Note: the PDK is modified. The flow below ran on ASAP7 with modified .lib files, in which the cells' delays, pin capacitances and power were randomly rescaled. The results are therefore not those of the original ASAP7. The other PDK files (.lef, .gds, wire RC) are unchanged.

**config.mk**
```make
export PLATFORM = asap7
export DESIGN_NAME = argmax_stream_scheduler
export DESIGN_NICKNAME = d
export VERILOG_FILES = /design/src/rtl/argmax_stream_scheduler_pkg.sv /design/src/rtl/argmax_mag_cmp.sv /design/src/rtl/argmax_stream_scheduler.sv
export SDC_FILE = /design/constraint.sdc
export NUM_CORES = 1
export LEC_CHECK = 0
export BC_NLDM_LIB_FILES = /design/modified/asap7sc7p5t_AO_RVT_FF_nldm_211120.lib /design/modified/asap7sc7p5t_INVBUF_RVT_FF_nldm_220122.lib /design/modified/asap7sc7p5t_OA_RVT_FF_nldm_211120.lib /design/modified/asap7sc7p5t_SIMPLE_RVT_FF_nldm_211120.lib /design/modified/asap7sc7p5t_SEQ_RVT_FF_nldm_220123.lib
export BUFFER_PORTS_ARGS = -buffer_cell BUFx4_ASAP7_75t_R
export CORE_MARGIN = 1
export CORE_UTILIZATION = 40
export CORNER = BC
export DETAILED_ROUTE_END_ITERATION = 10
export GPL_TIMING_DRIVEN = 0
export SLEW_MARGIN = 20
export SYNTH_ARGS = -nofsm -noshare
export SYNTH_HDL_FRONTEND = slang
export SYNTH_SLANG_ARGS = --single-unit
export TNS_END_PERCENT = 5
```
**constraint.sdc**
```tcl
# times in ps, capacitances in fF
create_clock -name clk -period 440 [get_ports clk]
set_input_delay 22 -clock clk [delete_from_list [all_inputs] [get_ports clk]]
set_output_delay 22 -clock clk [all_outputs]
set_load 3 [all_outputs]
```
**src/rtl/argmax_stream_scheduler_pkg.sv**
```systemverilog
// Shared definitions for the serial argmax decision stage.
// - SoftmaxInBitWidth : width of each signed class sum from the output-neuron accumulator
// - NumClasses        : class sums per frame (one per beat)
// - argmax_state_e    : scheduler FSM encoding (IDLE=0, ACCUM=1, DONE=2)
package argmax_stream_scheduler_pkg;

  localparam int unsigned SoftmaxInBitWidth = 16;
  localparam int unsigned NumClasses        = 10;

  typedef enum logic [1:0] {
    StIdle  = 2'd0,
    StAccum = 2'd1,
    StDone  = 2'd2
  } argmax_state_e;

endpackage

```
**src/rtl/argmax_mag_cmp.sv**
```systemverilog
// Magnitude of an incoming signed class sum and strict-greater compare against the running best.
// Ports:
// - sum_data : signed two's-complement class sum
// - best_mag : current best unsigned magnitude
// - mag      : unsigned magnitude of sum_data (most-negative maps to 2**(W-1), no saturation)
// - update   : mag > best_mag (strict, so ties keep the earlier class)
module argmax_mag_cmp #(
  parameter int unsigned W = 16
) (
  input  logic [W-1:0] sum_data,
  input  logic [W-1:0] best_mag,
  output logic [W-1:0] mag,
  output logic         update
);

  always_comb begin
    // Modulo-2**W negate: 100..0 stays 100..0, which reads as 2**(W-1) unsigned.
    mag    = sum_data[W-1] ? ('0 - sum_data) : sum_data;
    update = (mag > best_mag);
  end

endmodule

```
**src/rtl/argmax_stream_scheduler.sv**
```systemverilog
// Serial argmax over NUM_CLASSES signed class sums arriving one per beat on a valid/ready stream.
// One shared magnitude comparator keeps a running |sum| maximum; the winning class index, its
// magnitude and a framing-error flag are presented on a valid/ready result port.
// Ports:
// - clk, rst           : clock, asynchronous active-high reset
// - flush              : synchronous abort of the partial frame and any pending result
// - sum_valid/ready    : input beat handshake; sum_data is class beat_cnt, sum_last ends a frame
// - result_valid/ready : result handshake; result_class/mag/err held stable while valid
// - frames_done        : count of results handed off, wraps
module argmax_stream_scheduler
  import argmax_stream_scheduler_pkg::*;
#(
  parameter int unsigned W           = SoftmaxInBitWidth,
  parameter int unsigned NUM_CLASSES = NumClasses,
  parameter int unsigned IDX_W       = 4,
  parameter int unsigned CNT_W       = 16
) (
  input  logic             clk,
  input  logic             rst,
  input  logic             flush,
  input  logic             sum_valid,
  output logic             sum_ready,
  input  logic [W-1:0]     sum_data,
  input  logic             sum_last,
  output logic             result_valid,
  input  logic             result_ready,
  output logic [IDX_W-1:0] result_class,
  output logic [W-1:0]     result_mag,
  output logic             result_err,
  output logic [CNT_W-1:0] frames_done
);

  localparam logic [IDX_W-1:0] LastIdx = IDX_W'(NUM_CLASSES - 1);

  argmax_state_e    state_q;
  logic [IDX_W-1:0] beat_cnt_q;
  logic [W-1:0]     best_mag_q;
  logic [IDX_W-1:0] best_idx_q;
  logic             result_valid_q;
  logic [IDX_W-1:0] result_class_q;
  logic [W-1:0]     result_mag_q;
  logic             result_err_q;
  logic [CNT_W-1:0] frames_done_q;

  logic [W-1:0]     cur_mag;
  logic             cur_update;
  logic             is_final;
  logic             frame_end;
  logic             take_cur;
  logic [W-1:0]     win_mag;
  logic [IDX_W-1:0] win_idx;

  argmax_mag_cmp #(
    .W (W)
  ) u_mag_cmp (
    .sum_data (sum_data),
    .best_mag (best_mag_q),
    .mag      (cur_mag),
    .update   (cur_update)
  );

  always_comb begin
    is_final  = (beat_cnt_q == LastIdx);
    frame_end = sum_last | is_final;
    // The first beat of a frame always seeds the best registers.
    take_cur  = (state_q == StIdle) | cur_update;
    win_mag   = take_cur ? cur_mag : best_mag_q;
    win_idx   = take_cur ? ((state_q == StIdle) ? '0 : beat_cnt_q) : best_idx_q;
  end

  // Gated by rst so the producer never sees ready while the block is held in reset.
  assign sum_ready = ~rst & (state_q != StDone);

  always_ff @(posedge clk or posedge rst) begin
    if (rst) begin
      state_q        <= StIdle;
      beat_cnt_q     <= '0;
      best_mag_q     <= '0;
      best_idx_q     <= '0;
      result_valid_q <= 1'b0;
      result_class_q <= '0;
      result_mag_q   <= '0;
      result_err_q   <= 1'b0;
      frames_done_q  <= '0;
    end else if (flush) begin
      state_q        <= StIdle;
      beat_cnt_q     <= '0;
      result_valid_q <= 1'b0;
    end else begin
      unique case (state_q)
        StIdle, StAccum: begin
          if (sum_valid) begin
            best_mag_q <= win_mag;
            best_idx_q <= win_idx;
            if (frame_end) begin
              state_q        <= StDone;
              beat_cnt_q     <= '0;
              result_valid_q <= 1'b1;
              result_class_q <= win_idx;
              result_mag_q   <= win_mag;
              // Error when exactly one of "final beat" and "sum_last" holds.
              result_err_q   <= is_final ^ sum_last;
            end else begin
              state_q    <= StAccum;
              beat_cnt_q <= beat_cnt_q + IDX_W'(1);
            end
          end
        end
        StDone: begin
          if (result_ready) begin
            state_q        <= StIdle;
            result_valid_q <= 1'b0;
            frames_done_q  <= frames_done_q + CNT_W'(1);
          end
        end
        default: state_q <= StIdle;
      endcase
    end
  end

  assign result_valid = result_valid_q;
  assign result_class = result_class_q;
  assign result_mag   = result_mag_q;
  assign result_err   = result_err_q;
  assign frames_done  = frames_done_q;

endmodule

```
**asap7_excerpts/config.mk**
```make
# Some lines of asap7/config.mk
# The design's config.mk overrides what is set with ?=.
export DONT_USE_CELLS          = *x1p*_ASAP7* *xp*_ASAP7*
export DONT_USE_CELLS          += SDF* ICG*
export MIN_ROUTING_LAYER       ?= M2
export MIN_CLK_ROUTING_LAYER   ?= M4
export MAX_ROUTING_LAYER       ?= M7
```
**asap7_excerpts/tech.lef**
```lef
# Some lines of asap7/lef/asap7_tech_1x_201209.lef
LAYER M2
  TYPE ROUTING ;
  DIRECTION HORIZONTAL ;
  WIDTH 0.018 ;
  PITCH 0.045 0.036 ;
END M2
LAYER M3
  TYPE ROUTING ;
  DIRECTION VERTICAL ;
  PITCH 0.036 ;
  WIDTH 0.018 ;
END M3
LAYER M4
  TYPE ROUTING ;
  DIRECTION HORIZONTAL ;
  PITCH 0.048 ;
  WIDTH 0.024 ;
END M4
LAYER M5
  TYPE ROUTING ;
  DIRECTION VERTICAL ;
  PITCH 0.048 ;
  WIDTH 0.024 ;
END M5
LAYER M6
  TYPE ROUTING ;
  DIRECTION HORIZONTAL ;
  PITCH 0.064 ;
  WIDTH 0.032 ;
END M6
LAYER M7
  TYPE ROUTING ;
  DIRECTION VERTICAL ;
  PITCH 0.064 ;
  WIDTH 0.032 ;
  TYPE ROUTING ;
  DIRECTION VERTICAL ;
END M7
# Some lines of asap7/lef/asap7sc7p5t_28_R_1x_220121a.lef
SITE asap7sc7p5t
  CLASS CORE ;
  SIZE 0.054 BY 0.270 ;
END asap7sc7p5t
```
**asap7_excerpts/setRC.tcl**
```tcl
# Some lines of asap7/setRC.tcl
# kohm/um and fF/um, for estimates until the routed wires are extracted.
set_layer_rc -layer M2 -resistance 4.62311E-02 -capacitance 1.84542E-01
set_layer_rc -layer M3 -resistance 3.63251E-02 -capacitance 1.53955E-01
set_layer_rc -layer M4 -resistance 2.03083E-02 -capacitance 1.89434E-01
set_layer_rc -layer M5 -resistance 1.93005E-02 -capacitance 1.71593E-01
set_layer_rc -layer M6 -resistance 1.18619E-02 -capacitance 1.76146E-01
set_layer_rc -layer M7 -resistance 1.25311E-02 -capacitance 1.47030E-01
set_wire_rc -signal -resistance 3.23151E-02 -capacitance 1.73323E-01
set_wire_rc -clock -resistance 5.13971E-02 -capacitance 1.44549E-01
```
**asap7_excerpts/modified/cells.lib**
```liberty
/* modified .lib (not the original values) */
/* Excerpt of the modified library that the flow read. It holds, for a selection of cell families,
   the type with the most instances after synthesis of the first run. Some cells of the worst setup
   path after synthesis of the first run are included. Some of that path's arcs have their delay
   table, with only the index points near the path's slews and loads. Further tables are examples,
   with their first few index points only. All files have the units and conditions of the first.
   Everything else is left out. */
/* /design/modified/asap7sc7p5t_AO_RVT_FF_nldm_211120.lib (modified) */
library (asap7sc7p5t_AO_RVT_FF_nldm_211120) {
  delay_model : table_lookup;
  capacitive_load_unit (1,ff);
  leakage_power_unit : "1pW";
  time_unit : "1ps";
  voltage_unit : "1V";
  input_threshold_pct_fall : 50;
  input_threshold_pct_rise : 50;
  nom_voltage : 0.77;
  output_threshold_pct_fall : 50;
  output_threshold_pct_rise : 50;
  slew_lower_threshold_pct_fall : 10;
  slew_lower_threshold_pct_rise : 10;
  slew_upper_threshold_pct_fall : 90;
  slew_upper_threshold_pct_rise : 90;
  lu_table_template (delay_template_7x7_x1) {
    variable_1 : input_net_transition;
    variable_2 : total_output_net_capacitance;
  }
  cell (AO21x1_ASAP7_75t_R) {
    area : 0.08748;
    leakage_power () {
      value : 50.0292;
    }
    pin (Y) {
      direction : output;
      function : "(A1 * A2) + (B)";
      timing () {
        related_pin : "A1";
        timing_sense : positive_unate;
        timing_type : combinational;
        cell_rise (delay_template_7x7_x1) {
          index_1 ("5, 10, 20");
          index_2 ("0.72, 1.44, 2.88");
          values ( \
            "8.98301, 10.6402, 13.6084", \
            "9.62264, 11.2825, 14.2468", \
            "10.6817, 12.3719, 15.3677" \
          );
        }
      }
    }
    pin (A1) {
      direction : input;
      capacitance : 0.533207;
    }
    pin (A2) {
      direction : input;
      capacitance : 0.545389;
    }
    pin (B) {
      direction : input;
      capacitance : 0.545638;
    }
  }
}
/* /design/modified/asap7sc7p5t_INVBUF_RVT_FF_nldm_220122.lib (modified) */
library (asap7sc7p5t_INVBUF_RVT_FF_nldm_211120) {
  lu_table_template (delay_template_7x7_x1) {
    variable_1 : input_net_transition;
    variable_2 : total_output_net_capacitance;
  }
  power_lut_template (power_template_7x7_x1) {
    variable_1 : input_transition_time;
    variable_2 : total_output_net_capacitance;
  }
  cell (BUFx2_ASAP7_75t_R) {
    area : 0.0729;
    leakage_power () {
      value : 86.1088;
    }
    pin (Y) {
      direction : output;
      function : "A";
      timing () {
        related_pin : "A";
        timing_sense : positive_unate;
        timing_type : combinational;
        cell_fall (delay_template_7x7_x1) {
          index_1 ("5, 10, 20");
          index_2 ("2.88, 5.76");
          values ( \
            "11.236, 13.9831", \
            "12.4165, 15.1425", \
            "14.6732, 17.4012" \
          );
        }
      }
    }
    pin (A) {
      direction : input;
      capacitance : 0.455863;
    }
  }
  cell (INVx1_ASAP7_75t_R) {
    area : 0.04374;
    leakage_power () {
      value : 16.6343;
    }
    pin (Y) {
      direction : output;
      function : "!A";
      timing () {
        related_pin : "A";
        timing_sense : negative_unate;
        timing_type : combinational;
        cell_rise (delay_template_7x7_x1) {
          index_1 ("5, 10");
          index_2 ("0.72, 1.44");
          values ( \
            "2.88291, 3.9791", \
            "3.70332, 4.91255" \
          );
        }
      }
      internal_power () {
        related_pin : "A";
        rise_power (power_template_7x7_x1) {
          index_1 ("5, 10, 20");
          index_2 ("0.72, 1.44");
          values ( \
            "0.215437, 0.221881", \
            "0.207429, 0.211307", \
            "0.210226, 0.211742" \
          );
        }
      }
    }
    pin (A) {
      direction : input;
      capacitance : 0.464927;
    }
  }
}
/* /design/modified/asap7sc7p5t_OA_RVT_FF_nldm_211120.lib (modified) */
library (asap7sc7p5t_OA_RVT_FF_nldm_211120) {
  lu_table_template (delay_template_7x7_x1) {
    variable_1 : input_net_transition;
    variable_2 : total_output_net_capacitance;
  }
  cell (OA21x2_ASAP7_75t_R) {
    area : 0.10206;
    leakage_power () {
      value : 112.473;
    }
    pin (Y) {
      direction : output;
      function : "(A1 * B) + (A2 * B)";
      timing () {
        related_pin : "A1";
        timing_sense : positive_unate;
        timing_type : combinational;
        cell_rise (delay_template_7x7_x1) {
          index_1 ("5, 10, 20");
          index_2 ("1.44, 2.88, 5.76");
          values ( \
            "9.46806, 11, 13.624", \
            "10.3528, 11.885, 14.507", \
            "12.049, 13.5655, 16.1821" \
          );
        }
      }
    }
    pin (A1) {
      direction : input;
      capacitance : 0.51942;
    }
    pin (A2) {
      direction : input;
      capacitance : 0.544732;
    }
    pin (B) {
      direction : input;
      capacitance : 0.53451;
    }
  }
}
/* /design/modified/asap7sc7p5t_SIMPLE_RVT_FF_nldm_211120.lib (modified) */
library (asap7sc7p5t_SIMPLE_RVT_FF_nldm_250407) {
  lu_table_template (delay_template_7x7) {
    variable_1 : input_net_transition;
    variable_2 : total_output_net_capacitance;
  }
  power_lut_template (power_template_7x7) {
    variable_1 : input_transition_time;
    variable_2 : total_output_net_capacitance;
  }
  cell (AND2x2_ASAP7_75t_R) {
    area : 0.08748;
    cell_leakage_power : 55.7476;
    leakage_power () {
      value : 55.7476;
    }
    pin (Y) {
      direction : output;
      function : "(A * B)";
      timing () {
        related_pin : "A";
        timing_sense : positive_unate;
        timing_type : combinational;
        cell_rise (delay_template_7x7) {
          index_1 ("5, 10, 20");
          index_2 ("1.44, 2.88, 5.76");
          values ( \
            "13.3404, 15.6247, 19.5651", \
            "14.2309, 16.513, 20.4482", \
            "15.82, 18.1142, 22.061" \
          );
        }
      }
    }
    pin (A) {
      direction : input;
      capacitance : 0.41849;
    }
    pin (B) {
      direction : input;
      capacitance : 0.426988;
    }
  }
  cell (MAJx2_ASAP7_75t_R) {
    area : 0.13122;
    cell_leakage_power : 116.497;
    leakage_power () {
      value : 116.497;
    }
    pin (Y) {
      direction : output;
      function : "(A * B) + (A * C) + (B * C)";
      timing () {
        related_pin : "A";
        timing_sense : positive_unate;
        timing_type : combinational;
        cell_rise (delay_template_7x7) {
          index_1 ("5, 10, 20");
          index_2 ("1.44, 2.88, 5.76");
          values ( \
            "13.2292, 15.2759, 18.7773", \
            "14.3789, 16.4225, 19.9153", \
            "16.6534, 18.6908, 22.1755" \
          );
        }
      }
    }
    pin (A) {
      direction : input;
      capacitance : 0.620484;
    }
    pin (B) {
      direction : input;
      capacitance : 1.17566;
    }
    pin (C) {
      direction : input;
      capacitance : 1.01244;
    }
  }
  cell (NAND2x1_ASAP7_75t_R) {
    area : 0.08748;
    cell_leakage_power : 40.1625;
    leakage_power () {
      value : 40.1625;
    }
    pin (Y) {
      direction : output;
      function : "(!A) + (!B)";
      timing () {
        related_pin : "A";
        timing_sense : negative_unate;
        timing_type : combinational;
        cell_rise (delay_template_7x7) {
          index_1 ("5, 10");
          index_2 ("0.72, 1.44");
          values ( \
            "5.11826, 6.43975", \
            "6.20003, 7.52941" \
          );
        }
      }
    }
    pin (A) {
      direction : input;
      capacitance : 1.02503;
    }
    pin (B) {
      direction : input;
      capacitance : 1.02652;
    }
  }
  cell (NOR2x1_ASAP7_75t_R) {
    area : 0.08748;
    cell_leakage_power : 43.5793;
    leakage_power () {
      value : 43.5793;
    }
    pin (Y) {
      direction : output;
      function : "(!A * !B)";
      timing () {
        related_pin : "A";
        timing_sense : negative_unate;
        timing_type : combinational;
        cell_rise (delay_template_7x7) {
          index_1 ("5, 10, 20");
          index_2 ("0.72, 1.44, 2.88");
          values ( \
            "5.83477, 7.45926, 10.6366", \
            "6.88282, 8.55916, 11.7524", \
            "8.23304, 10.2317, 13.7799" \
          );
        }
      }
    }
    pin (A) {
      direction : input;
      capacitance : 0.81708;
    }
    pin (B) {
      direction : input;
      capacitance : 0.828143;
    }
  }
  cell (OR2x2_ASAP7_75t_R) {
    area : 0.08748;
    pin (Y) {
      direction : output;
      function : "(A) + (B)";
      timing () {
        related_pin : "B";
        timing_sense : positive_unate;
        timing_type : combinational;
        cell_fall (delay_template_7x7) {
          index_1 ("5, 10, 20, 40");
          index_2 ("1.44, 2.88, 5.76");
          values ( \
            "14.1158, 16.2449, 19.8135", \
            "15.4127, 17.5456, 21.1122", \
            "18.0481, 20.169, 23.7439", \
            "22.0595, 24.2579, 27.8983" \
          );
        }
      }
    }
    pin (A) {
      direction : input;
      capacitance : 0.539672;
    }
    pin (B) {
      direction : input;
      capacitance : 0.537719;
    }
  }
  cell (OR3x1_ASAP7_75t_R) {
    area : 0.08748;
    cell_leakage_power : 63.3418;
    leakage_power () {
      value : 63.3418;
    }
    pin (Y) {
      direction : output;
      function : "(A) + (B) + (C)";
    }
    pin (A) {
      direction : input;
      capacitance : 0.614473;
    }
    pin (B) {
      direction : input;
      capacitance : 0.576396;
    }
    pin (C) {
      direction : input;
      capacitance : 0.607492;
    }
  }
  cell (TIEHIx1_ASAP7_75t_R) {
    area : 0.04374;
    cell_leakage_power : 0.527556;
    leakage_power () {
      value : 0.527556;
    }
    pin (H) {
      direction : output;
      function : "1";
    }
  }
  cell (XNOR2x1_ASAP7_75t_R) {
    area : 0.17496;
    pin (Y) {
      direction : output;
      function : "(A * B) + (!A * !B)";
      timing () {
        related_pin : "B";
        timing_sense : non_unate;
        timing_type : combinational;
        cell_rise (delay_template_7x7) {
          index_1 ("5, 10, 20");
          index_2 ("0.72, 1.44, 2.88");
          values ( \
            "7.26486, 9.14702, 12.7955", \
            "8.43657, 10.3072, 13.9611", \
            "10.1682, 12.3519, 16.2785" \
          );
        }
      }
    }
    pin (A) {
      direction : input;
      capacitance : 1.21048;
    }
    pin (B) {
      direction : input;
      capacitance : 1.22345;
    }
  }
  cell (XNOR2x2_ASAP7_75t_R) {
    area : 0.16038;
    cell_leakage_power : 132.754;
    leakage_power () {
      value : 132.754;
    }
    pin (Y) {
      direction : output;
      function : "(A * B) + (!A * !B)";
      internal_power () {
        related_pin : "B";
        rise_power (power_template_7x7) {
          index_1 ("5, 10");
          index_2 ("1.44, 2.88");
          values ( \
            "2.29346, 2.32965", \
            "2.27155, 2.30557" \
          );
        }
      }
    }
    pin (A) {
      direction : input;
      capacitance : 0.779213;
    }
    pin (B) {
      direction : input;
      capacitance : 0.730325;
    }
  }
}
/* /design/modified/asap7sc7p5t_SEQ_RVT_FF_nldm_220123.lib (modified) */
library (asap7sc7p5t_SEQ_RVT_FF_nldm_220123) {
  lu_table_template (delay_template_7x7) {
    variable_1 : input_net_transition;
    variable_2 : total_output_net_capacitance;
  }
  power_lut_template (passive_power_template_7x1) {
    variable_1 : input_transition_time;
  }
  cell (DFFASRHQNx1_ASAP7_75t_R) {
    area : 0.37908;
    leakage_power () {
      value : 135.376;
    }
    pin (QN) {
      direction : output;
      function : "IQN";
      timing () {
        related_pin : "CLK";
        timing_sense : non_unate;
        timing_type : rising_edge;
        cell_fall (delay_template_7x7) {
          index_1 ("5, 10, 20");
          index_2 ("0.72, 1.44");
          values ( \
            "29.5831, 32.757", \
            "30.8242, 34.0021", \
            "33.094, 36.2669" \
          );
        }
      }
    }
    pin (CLK) {
      direction : input;
      capacitance : 0.352206;
      internal_power () {
        when : "(!D * !RESETN * !SETN * !QN)";
        rise_power (passive_power_template_7x1) {
          index_1 ("5, 10, 20");
          values ( \
            "0.54189, 0.534049, 0.526455" \
          );
        }
      }
    }
    pin (D) {
      direction : input;
      capacitance : 0.4364;
    }
    pin (RESETN) {
      direction : input;
      capacitance : 0.562036;
    }
    pin (SETN) {
      direction : input;
      capacitance : 0.815122;
    }
    ff (IQN,IQNN) {
      clear : "!SETN";
      clocked_on : "CLK";
      next_state : "!D";
      preset : "!RESETN";
    }
  }
}
```
Results with the modified .lib:
Word level (Yosys, flattened, before mapping)
Cells that the tools add are included.
{ "totals": {"elab_cells": 55, "reg_bits": 64, "in_bits": 22, "output_inout_bits": 39} }
{ "op_classes": {"n_mux": 18, "reduce_logical": 11, "bitwise": 6, "order_cmp": 1, "addsub": 3, "n_eq_ne": 7} }
{ "op_table": {"columns": ["cell", "n"], "rows": [
  ["16-bit 2-to-1 mux", 2],
  ["4-bit 2-to-1 mux", 6],
  ["16-bit by 1-bit adder with 16-bit output, second input constant", 1],
  ["16-bit > comparator", 1],
  ["1-bit by 16-bit subtractor with 16-bit output, first input constant", 1],
  ["3-bit inequality test, second input constant", 3],
  ["2-bit 2-to-1 mux", 4],
  ["4-bit AND reduction", 2],
  ["3-bit AND reduction", 2],
  ["4-bit by 1-bit adder with 4-bit output, second input constant", 1],
  ["4-bit equality test, second input constant", 1],
  ["1-bit 2-to-1 mux", 4],
  ["2-bit one-hot mux with 2 select lines", 1],
  ["2-bit AND reduction", 2],
  ["2-bit nonzero test", 2],
  ["3-bit nonzero test", 1],
  ["2-bit by 1-bit equality test with 1-bit output, second input constant", 1],
  ["2-bit equality test, second input constant", 1],
  ["2-bit zero test", 1],
  ["2-bit inequality test, second input constant", 1],
  ["1-bit NOT", 2],
  ["1-bit OR", 2],
  ["1-bit one-hot mux with 2 select lines", 1],
  ["2-bit OR reduction", 1],
  ["2 further kinds", 2]
]} }

Depth between registers and ports, before layout
Gate-level depths: netlist of the first run.
{ "logic_depth": {"word_depth": 6, "mapped_depth": 14, "depth_no_buf": 10} }

Cells and area by module
From an unflattened synthesis of the first run, not the netlist that was laid out.
{ "hier_totals": {"cells_unflattened": 501, "area_unflattened_um2": 68.059} }
{ "modules_own_cells": {"columns": ["mod", "cells_each", "area_per_inst_um2", "seq_area_each_um2", "instances"], "rows": [
  ["argmax_stream_scheduler", 357, 51.555, 24.261, 1],
  ["argmax_mag_cmp", 144, 16.505, 0.000, 1]
]} }

Least setup slack after synthesis of the first run
Ideal clock, no wire load.
{ "synth_path": {"path_type": "reg-to-reg", "startpoint": "register state_q[1]", "endpoint": "register frames_done_q[15] (netlist: frames_done[15])", "path_buffers": 1, "setup_time_ps": 12.2, "stages_incl_launch_ff": 11, "arrival_time_ps": 242.5, "path_slack_ps": 185.3, "period_less_slack_ps": 254.7, "required_ps": 427.8, "cell_sequence": "DFFASRHQNx1 BUFx2 OR5x1 OR4x1 OR3x1 OR3x1 OR3x1 OR3x1 OR2x2 OR3x1 XNOR2x1"} }
{ "synth_between": {"elab_chain_len": 2} }
{ "synth_rtl": {"columns": ["element", "line", "text"], "rows": [
  ["start, declared", "argmax_stream_scheduler.sv:35", "argmax_state_e state_q;"],
  ["start signal, assigned", "argmax_stream_scheduler.sv:76", "state_q <= StIdle;"],
  ["start signal, assigned", "argmax_stream_scheduler.sv:86", "state_q <= StIdle;"],
  ["start signal, assigned", "argmax_stream_scheduler.sv:96", "state_q <= StDone;"],
  ["2-bit equality test", "argmax_stream_scheduler.sv:90", "unique case (state_q)"],
  ["3-bit AND reduction (no line)", null, null],
  ["end signal, assigned", "argmax_stream_scheduler.sv:113", "frames_done_q <= frames_done_q + CNT_W'(1);"],
  ["end, declared", "argmax_stream_scheduler.sv:43", "logic [CNT_W-1:0] frames_done_q;"]
]} }
No other way between the ends.
A chain may end at the register's enable or synchronous reset.

Worst setup path after layout of the first run
Ends and elaborated chain as after synthesis.

The excerpt's cells in the synthesized netlist of the first run
{ "synth_cells_by_type": {"columns": ["lib_cell", "n", "total_area_um2"], "rows": [
  ["INVx1", 71, 3.106],
  ["DFFASRHQNx1", 64, 24.261],
  ["OR3x1", 35, 3.062],
  ["XNOR2x2", 29, 4.651],
  ["AO21x1", 29, 2.537],
  ["NOR2x1", 29, 2.537],
  ["BUFx2", 29, 2.114],
  ["OA21x2", 21, 2.143],
  ["AND2x2", 20, 1.750],
  ["NAND2x1", 17, 1.487],
  ["OR2x2", 9, 0.787],
  ["MAJx2", 3, 0.394],
  ["XNOR2x1", 1, 0.175],
  ["TIEHIx1", 1, 0.044],
  ["types not in the excerpt (18)", 104, 13.209],
  ["all cells", 462, 62.257]
]} }

Worst setup path after synthesis of the first run, arc by arc
Ideal clock, no wire load.
{ "synth_path_start": {"path_type": "reg-to-reg", "launch_clk_at_ps": 0.0} }
{ "synth_path_arcs": {"columns": ["lib_cell", "arc", "edges", "input_transition_ps", "fanout", "load_fF", "cell_delay_ps", "t_out_ps"], "rows": [
  ["DFFASRHQNx1", "CLK -> QN", "rise -> fall", 0.0, 1, 0.46, 27.2, 27.2],
  ["BUFx2", "A -> Y", "fall -> fall", 10.2, 8, 4.93, 14.4, 41.6],
  ["OR5x1", "C -> Y", "fall -> fall", 11.0, 4, 2.77, 33.7, 75.3],
  ["OR4x1", "D -> Y", "fall -> fall", 19.2, 3, 2.17, 28.7, 104.0],
  ["OR3x1", "C -> Y", "fall -> fall", 15.1, 4, 2.59, 23.9, 127.9],
  ["OR3x1", "C -> Y", "fall -> fall", 15.3, 4, 2.59, 23.9, 151.8],
  ["OR3x1", "C -> Y", "fall -> fall", 15.3, 4, 2.59, 23.9, 175.7],
  ["OR3x1", "C -> Y", "fall -> fall", 15.3, 3, 1.61, 21.4, 197.1],
  ["OR2x2", "B -> Y", "fall -> fall", 11.3, 3, 2.10, 16.7, 213.8],
  ["OR3x1", "C -> Y", "fall -> fall", 8.4, 2, 1.75, 20.7, 234.5],
  ["XNOR2x1", "B -> Y", "fall -> rise", 11.9, 1, 0.44, 8.0, 242.5]
]} }
{ "synth_capture": {"arrival_time_ps": 242.5, "required_ps": 427.8, "path_slack_ps": 185.3} }

Results with the modified .lib:
==> results_dict.tcl, run 1 <==
set metrics [dict create \
    synthesis.area_um2 62.3 \
    grt_max_degree 39 \
    drt_wl_total_um 1270 \
    cts_setup_buffers 0 \
    path_common_cell "OR3x1" \
    drt-pass1-iter-count 4 \
    synth_cells 462 \
    die_w_um 14.5 \
    vias 4533 \
    cp_max_fo 8 \
    crit_buf_inv 1 \
    clock_power_share_pct 19.8 \
    ys_async_sr_fraction_pct 100 \
    cts_resized 0 \
    seq_area_frac_synth_pct 39.0 \
    end_kind "register" \
    place_inst 673 \
    cts_buffers 9 \
    synth_top_area_share_pct 39.0 \
    layout.cells.non_filler 690 \
    max_clock_freq_mhz 3660 \
    routabilityCongestion 0.569 \
    core_area_um2 151 \
    clk_pin_slew_ps 10 \
    drc_errors 0 \
    grt.total_usage_pct 7.63 \
    fin_crit_ps 273 \
    p_leak_nw 32.0 \
    hold_violations 0 \
    port_buffers 57 \
    io-pin-count 61 \
    maxSlewHeadroom_pct 75.0 \
    num_rows 45 \
    start_util_pct 41.3 \
    drtIter0Drc 116 \
    synth.most_common_cell "INVx1" \
    clockBufferDepth 2 \
    max-vdd-ir-drop_mv 2.99 \
    setup_ws_ps 167 \
    cts.sinks 64 \
    fillers 865 \
    synthFlopType "DFFASRHQNx1" \
    skew_ps 2.00 \
    insertedDiodeCount 0 \
    final_layout_size_suffix_gt1_share_pct 34.3 \
    rsz0062_at_grt "false" \
    cp_slowest_cell "OR5x1" \
    critPathArrivalTime_ps 292 \
    htree_levels 3 \
    die-area_um2 210 \
    finalCritPeriodShare_pct 62.1 \
    status "complete, no violations" \
    synth_seq_cells 64 \
    comb_power_share_pct 40.2 \
    worstMarginPinSlew_ps 80.1 \
    p_sw_w 0.000244 \
    nets 617 \
    dieHeight_um 14.5 \
    worstRegToRegCells 10 \
    setup_tns_ps 0 \
    m3WireLength_um 613 \
    avgSynthCellArea_um2 0.135 \
    insertion_delay_ps 31 \
    crit_chain "BUFx2 -> OR5x1 -> OR4x1 -> OR3x1 -> OR3x1 -> OR3x1 -> OR3x1 -> OR2x2 -> OR3x1 -> XNOR2x1" \
    seqPwrFrac_pct 40.0 \
    wl_m2_um 534 \
    switching_share_pct 22.7 \
    synthDistinctLibCells 32 \
    cts_tree "done" \
    final_util_pct 50.1 \
    hpwl_um 973 \
    drv_slew 0 \
    hold_class "input port to register" \
    synth_top_cell_by_area "DFFASRHQNx1" \
    power_w 0.00108 \
    place_ws_ps 158 \
    yosysWarnings 1 \
    internal-power_w 0.000832 \
    avgViaCountPerCell 6.57 \
    grt_overflow 0 \
    worst-path-stages 10 \
    ant_nets 0 \
    grt_pass1_wl_um 2060 \
    grt_pass1_vias 4142 \
    power_density_nw_per_um2 14200 \
    worstSetupPathType "register to register" \
    multiInputGateArea_um2 32.7 \
    maxCapViolations 0 \
    routedWlPerCell_um 1.84 \
    crit_family "simple AND/OR/NAND/NOR gates" \
    finalSetupViolCount 0 \
    slowest_delay_ps 37 \
    syn_to_final_growth_pct 21.5 \
    final-seq-area_um2 24.3 \
    min_path_cells 3 \
    cts_root_buf "BUFx4" \
    cp-start-kind "register" \
    synth.area.top_cells "DFFASRHQNx1 (39%), XNOR2x2 (7.5%), INVx1 (5.0%)" \
    m4_length_um 81 \
    required_ps 459 \
    synthTopCellsByCount "INVx1 (71), DFFASRHQNx1 (64), OR3x1 (35)" \
]
==> cell type report <==
type                    instances  share of cell area (%)
tie cells                      64                    3.70
multi-input cells             297                    43.3
repair buffers                 59                    8.21
plain buffers                  29                    2.80
clock buffers                  12                    1.91
inverters                      71                    4.11
well taps                      90                    3.47
clock inverters                 4                   0.424
flip-flops and latches         64                    32.1
==> per-layer routing <==
layer  part of all wire (%)  global-route usage (%)
M7                        0                       0
M6                        0                       0
M5                      3.3                    2.79
M4                      6.4                    1.55
M3                       48                    14.9
M2                       42                    18.0
==> sequential cells by signal (all words and copies together) (netlist names) <==
name / flops
result_err: 1
result_mag: 16
best_mag_q: 16
result_valid: 1
state_q: 2
frames_done: 16
result_class: 4
best_idx_q: 4
beat_cnt_q: 4
==> kinds of logic (layout without fill, tap and decap cells) <==
logic type                 count (synthesis)  after routing  share of synthesized area (%)
and+or+nand+nor                          144            144                           21.3
AOI/OAI and AO/OA                        115            115                           21.6
buffers and inverters                    100            175                           8.38
DFF                                       64             64                           39.0
xor gates and xnor gates                  35             35                           9.04
adders and majority gates                  3              3                          0.632
other                                      1             64                         0.0703
==> layout by cell type, fill, tap and decap left out, types with 2 or more instances in the layout <==
| cell type | instances |
|---|---|
| OA21x2 | 21 |
| AO22x1 | 3 |
| AND2x2 | 20 |
| AOI21x1 | 10 |
| INVx3 | 2 |
| BUFx2 | 30 |
| OR5x1 | 5 |
| AO21x1 | 29 |
| OAI22x1 | 15 |
| AND3x1 | 12 |
| OR4x1 | 10 |
| NAND2x1 | 17 |
| OR3x1 | 35 |
| BUFx8 | 3 |
| OA22x2 | 3 |
| XNOR2x2 | 29 |
| MAJx2 | 3 |
| NOR3x1 | 4 |
| INVx4 | 2 |
| DFFASRHQNx1 | 64 |
| XOR2x2 | 5 |
| BUFx4 | 66 |
| NOR2x1 | 29 |
| AO32x1 | 8 |
| AND4x1 | 2 |
| OA211x2 | 8 |
| OA31x2 | 4 |
| TIEHIx1 | 64 |
| AO221x1 | 3 |
| INVx1 | 71 |
| OR2x2 | 9 |
| OAI21x1 | 9 |
==> power groups by stage <==
stage | registers, W | logic (W) | clock network (W)
2_1_floorplan | 0.000430 | 0.000318 | 0
3_3_place_gp | 0.000436 | 0.000429 | 0
3_5_place_dp | 0.000436 | 0.000433 | 0
4_1_cts | 0.000430 | 0.000434 | 0.000216
5_1_grt | 0.000433 | 0.000448 | 0.000223
6_report | 0.000430 | 0.000433 | 0.000213
==> through the flow <==
stage	area, µm²	hold WS [ps]
6_report	75.6	5.47
5_1_grt	75.6	4.38
4_1_cts	75.6	4.19
3_5_place_dp	73.8	27.5
3_3_place_gp	73.5	27.4
2_1_floorplan	65.0	18.2
==> worst paths after layout <==
check	start	to	slack [ps]
setup / recovery	state_q[1]$_DFFE_PP0P_	frames_done[15]$_DFFE_PP0P_	167
hold / removal	result_ready	state_q[1]$_DFFE_PP0P_	5
setup reg to reg	state_q[1]$_DFFE_PP0P_	frames_done[15]$_DFFE_PP0P_	167
hold reg to reg	result_mag[2]$_DFFE_PP0P_	result_mag[2]$_DFFE_PP0P_	28
max in group asynchronous	rst	best_mag_q[3]$_DFFE_PP0P_	383
min in group asynchronous	rst	result_valid$_DFFE_PP0P_	10
==> worst register-to-register path, stage by stage (launching register included) <==
cell	delay [ps]
DFFASRHQNx1	30
BUFx2	15
OR5x1	37
OR4x1	32
OR3x1	25
OR3x1	25
OR3x1	25
OR3x1	23
OR2x2	18
OR3x1	22
XNOR2x1	9
==> timing repair <==
item,4_1_cts,5_1_grt
endpoints found under the hold margin,1,0
hold buffers,1,0
setup endpoints to repair,0,0
Note: power is estimated with default switching activity, not from simulation.
==> run 2, diff against run 1 <==
==> constraint.sdc (replaced) <==
# times in ps, capacitances in fF
create_clock -name clk -period 230 [get_ports clk]
set_input_delay 11.5 -clock clk [delete_from_list [all_inputs] [get_ports clk]]
set_output_delay 11.5 -clock clk [all_outputs]
set_load 3 [all_outputs]
Results with the modified .lib:
==> run 2 against run 1 <==
Effect of this change: the run now ends with hold timing, setup timing unresolved; cell area rose by 2.5%; critical path type unchanged; clock skew fell by 0.093 ps; utilization rose by 1.2 points.
==> results_dict.tcl, run 2 (synthesis gave the netlist of run 1 again) <==
set metrics [dict create \
    status "complete, but fails checks" \
    failed_checks "hold timing, setup timing" \
    cts.sinks 64 \
    layout.cells.non_filler 706 \
    drt-pass1-iter-count 4 \
    drt_wl_total_um 1320 \
    port_buffers 57 \
    hold_ws_ps -0.555 \
    maxSlewHeadroom_pct 75.6 \
    core_area_um2 151 \
    drv_slew 0 \
    p_leak_nw 34.9 \
    fillers 818 \
    final_layout_size_suffix_gt1_share_pct 36.2 \
    worstSetupPathType "register to register" \
    critPathArrivalTime_ps 253 \
    drc_errors 0 \
    clk_pin_slew_ps 10 \
    maxCapViolations 0 \
    start_util_pct 41.3 \
    hold_class "input port to asynchronous set/reset pin" \
    worstMarginPinSlew_ps 78.1 \
    cp_max_fo 10 \
    nets 634 \
    fin_area_um2 77.5 \
    die-area_um2 210 \
    clockBufferDepth 2 \
    hpwl_um 968 \
    setup_ws_ps -3.87 \
    max_clock_freq_mhz 4280 \
    vias 4690 \
    num_rows 45 \
    io-pin-count 61 \
    placed_area_um2 73.8 \
    setup_tns_ps -27.1 \
    finalSetupViolCount 12 \
    end_kind "register" \
    fin_crit_ps 234 \
    cp-start-kind "register" \
    grt_max_degree 40 \
    avgViaCountPerCell 6.64 \
    cts_buffers 9 \
    rsz0062_at_grt "true" \
    die_w_um 14.5 \
    routabilityCongestion 0.567 \
    grt_overflow 0 \
    finalCritPeriodShare_pct 102 \
    grt.total_usage_pct 7.73 \
    drtIter0Drc 120 \
    routedWlPerCell_um 1.86 \
    skew_ps 1.90 \
    mostFrequentLayoutCell "INVx1" \
    most-common-layout-cells "INVx1 (70), BUFx4 (66), DFFASRHQNx1 (64), TIEHIx1 (64), OR3x1 (35)" \
    insertedDiodeCount 0 \
    place_inst 673 \
    max-vdd-ir-drop_mv 6.97 \
    dieHeight_um 14.5 \
    grt_pass1_vias 4273 \
    cts_tree "done" \
    htree_levels 3 \
    hold_violations 3 \
    cts_root_buf "BUFx4" \
    required_ps 249 \
    grt_pass1_wl_um 2100 \
    insertion_delay_ps 31 \
    power_density_nw_per_um2 27900 \
    syn_to_final_growth_pct 24.5 \
    ant_nets 0 \
]
==> run 2: cell types whose count changed in the layout (fill, tap and decap cells not counted), moves of 2 or more <==
cell / delta
BUFx8: -2
BUFx4f: +2
BUFx2: -5
INVx4: -2
BUFx3: +20
BUFx12: +3
==> run 2: path summary, 6_finish.rpt <==
kind | cells past startpoint | start | slack, ps | endpoint
worst max register to register | 12 | best_mag_q[5]$_DFFE_PP0P_ | -4 | result_mag[1]$_DFFE_PP0P_
min in group clk | 4 | result_ready | 3 | state_q[1]$_DFFE_PP0P_
worst min-delay path | 2 | rst | -0.6 | result_valid$_DFFE_PP0P_
worst min register to register | 1 | result_mag[13]$_DFFE_PP0P_ | 27 | result_mag[13]$_DFFE_PP0P_
worst max-delay path | 12 | best_mag_q[5]$_DFFE_PP0P_ | -4 | result_mag[1]$_DFFE_PP0P_
max in group asynchronous | 3 | rst | 181 | frames_done[8]$_DFFE_PP0P_
==> run 2: area by class of cell <==
cell class	count	area, µm²	area share [%]
Multi-Input combinational cell	297	32.7	42.2
Sequential cell	64	24.3	31.3
Timing Repair Buffer	77	7.74	9.99
Inverter	71	3.12	4.03
Tie cell	64	2.80	3.61
Tap cell	90	2.62	3.39
Buffer	28	2.27	2.94
Clock buffer	14	1.87	2.41
Clock inverter	1	0.0729	0.0941
==> run 2: stage by stage <==
stage / power (W) / utilization [%] / setup slack (ps)
2_1_floorplan: 0.00143 / - / -20.9
3_3_place_gp: 0.00165 / 48.7 / -42.8
3_5_place_dp: 0.00166 / 48.9 / -42.4
4_1_cts: 0.00217 / 51.1 / -7.68
5_1_grt: 0.00221 / 51.4 / -9.86
6_report: 0.00216 / 51.4 / -3.87
==> run 2: critical path, stage by stage, from the launching register on <==
cell and delay [ps]:
DFFASRHQNx1 37, XNOR2x2 30, OR3x1 18, OA211x2 16
OAI22x1 7, AND2x2 15, AOI211x1 10, OR3x1 20
AO22x1 18, BUFx3 15, BUFx4f 14, AO21x1 12
OAI22x1 6
==> run 2: per-layer routing <==
metal	track usage [%]	share of wire [%]	up-vias	routed length [µm]
M1	-	-	1791	-
M2	18.5	43	2656	564
M3	15.0	49	198	645
M4	1.57	4.9	45	64
M5	2.71	3.2	0	42
M6	0	0	0	0
M7	0	0	-	0
==> run 2: where the power goes <==
group | total [W] | internal (W) | leakage [nW] | switching, W
Sequential | 0.000822 | 0.000750 | 5.21 | 0.0000719
Clock | 0.000486 | 0.000370 | 1.57 | 0.000116
Combinational | 0.000853 | 0.000577 | 28.1 | 0.000276
==> run 2: timing repair <==
action	CTS	global route
hold endpoints to repair	4	0
pin swaps	10	9
endpoints found under the setup margin	34	33
setup buffers	11	4
gates resized for setup	7	5
hold buffers	4	0
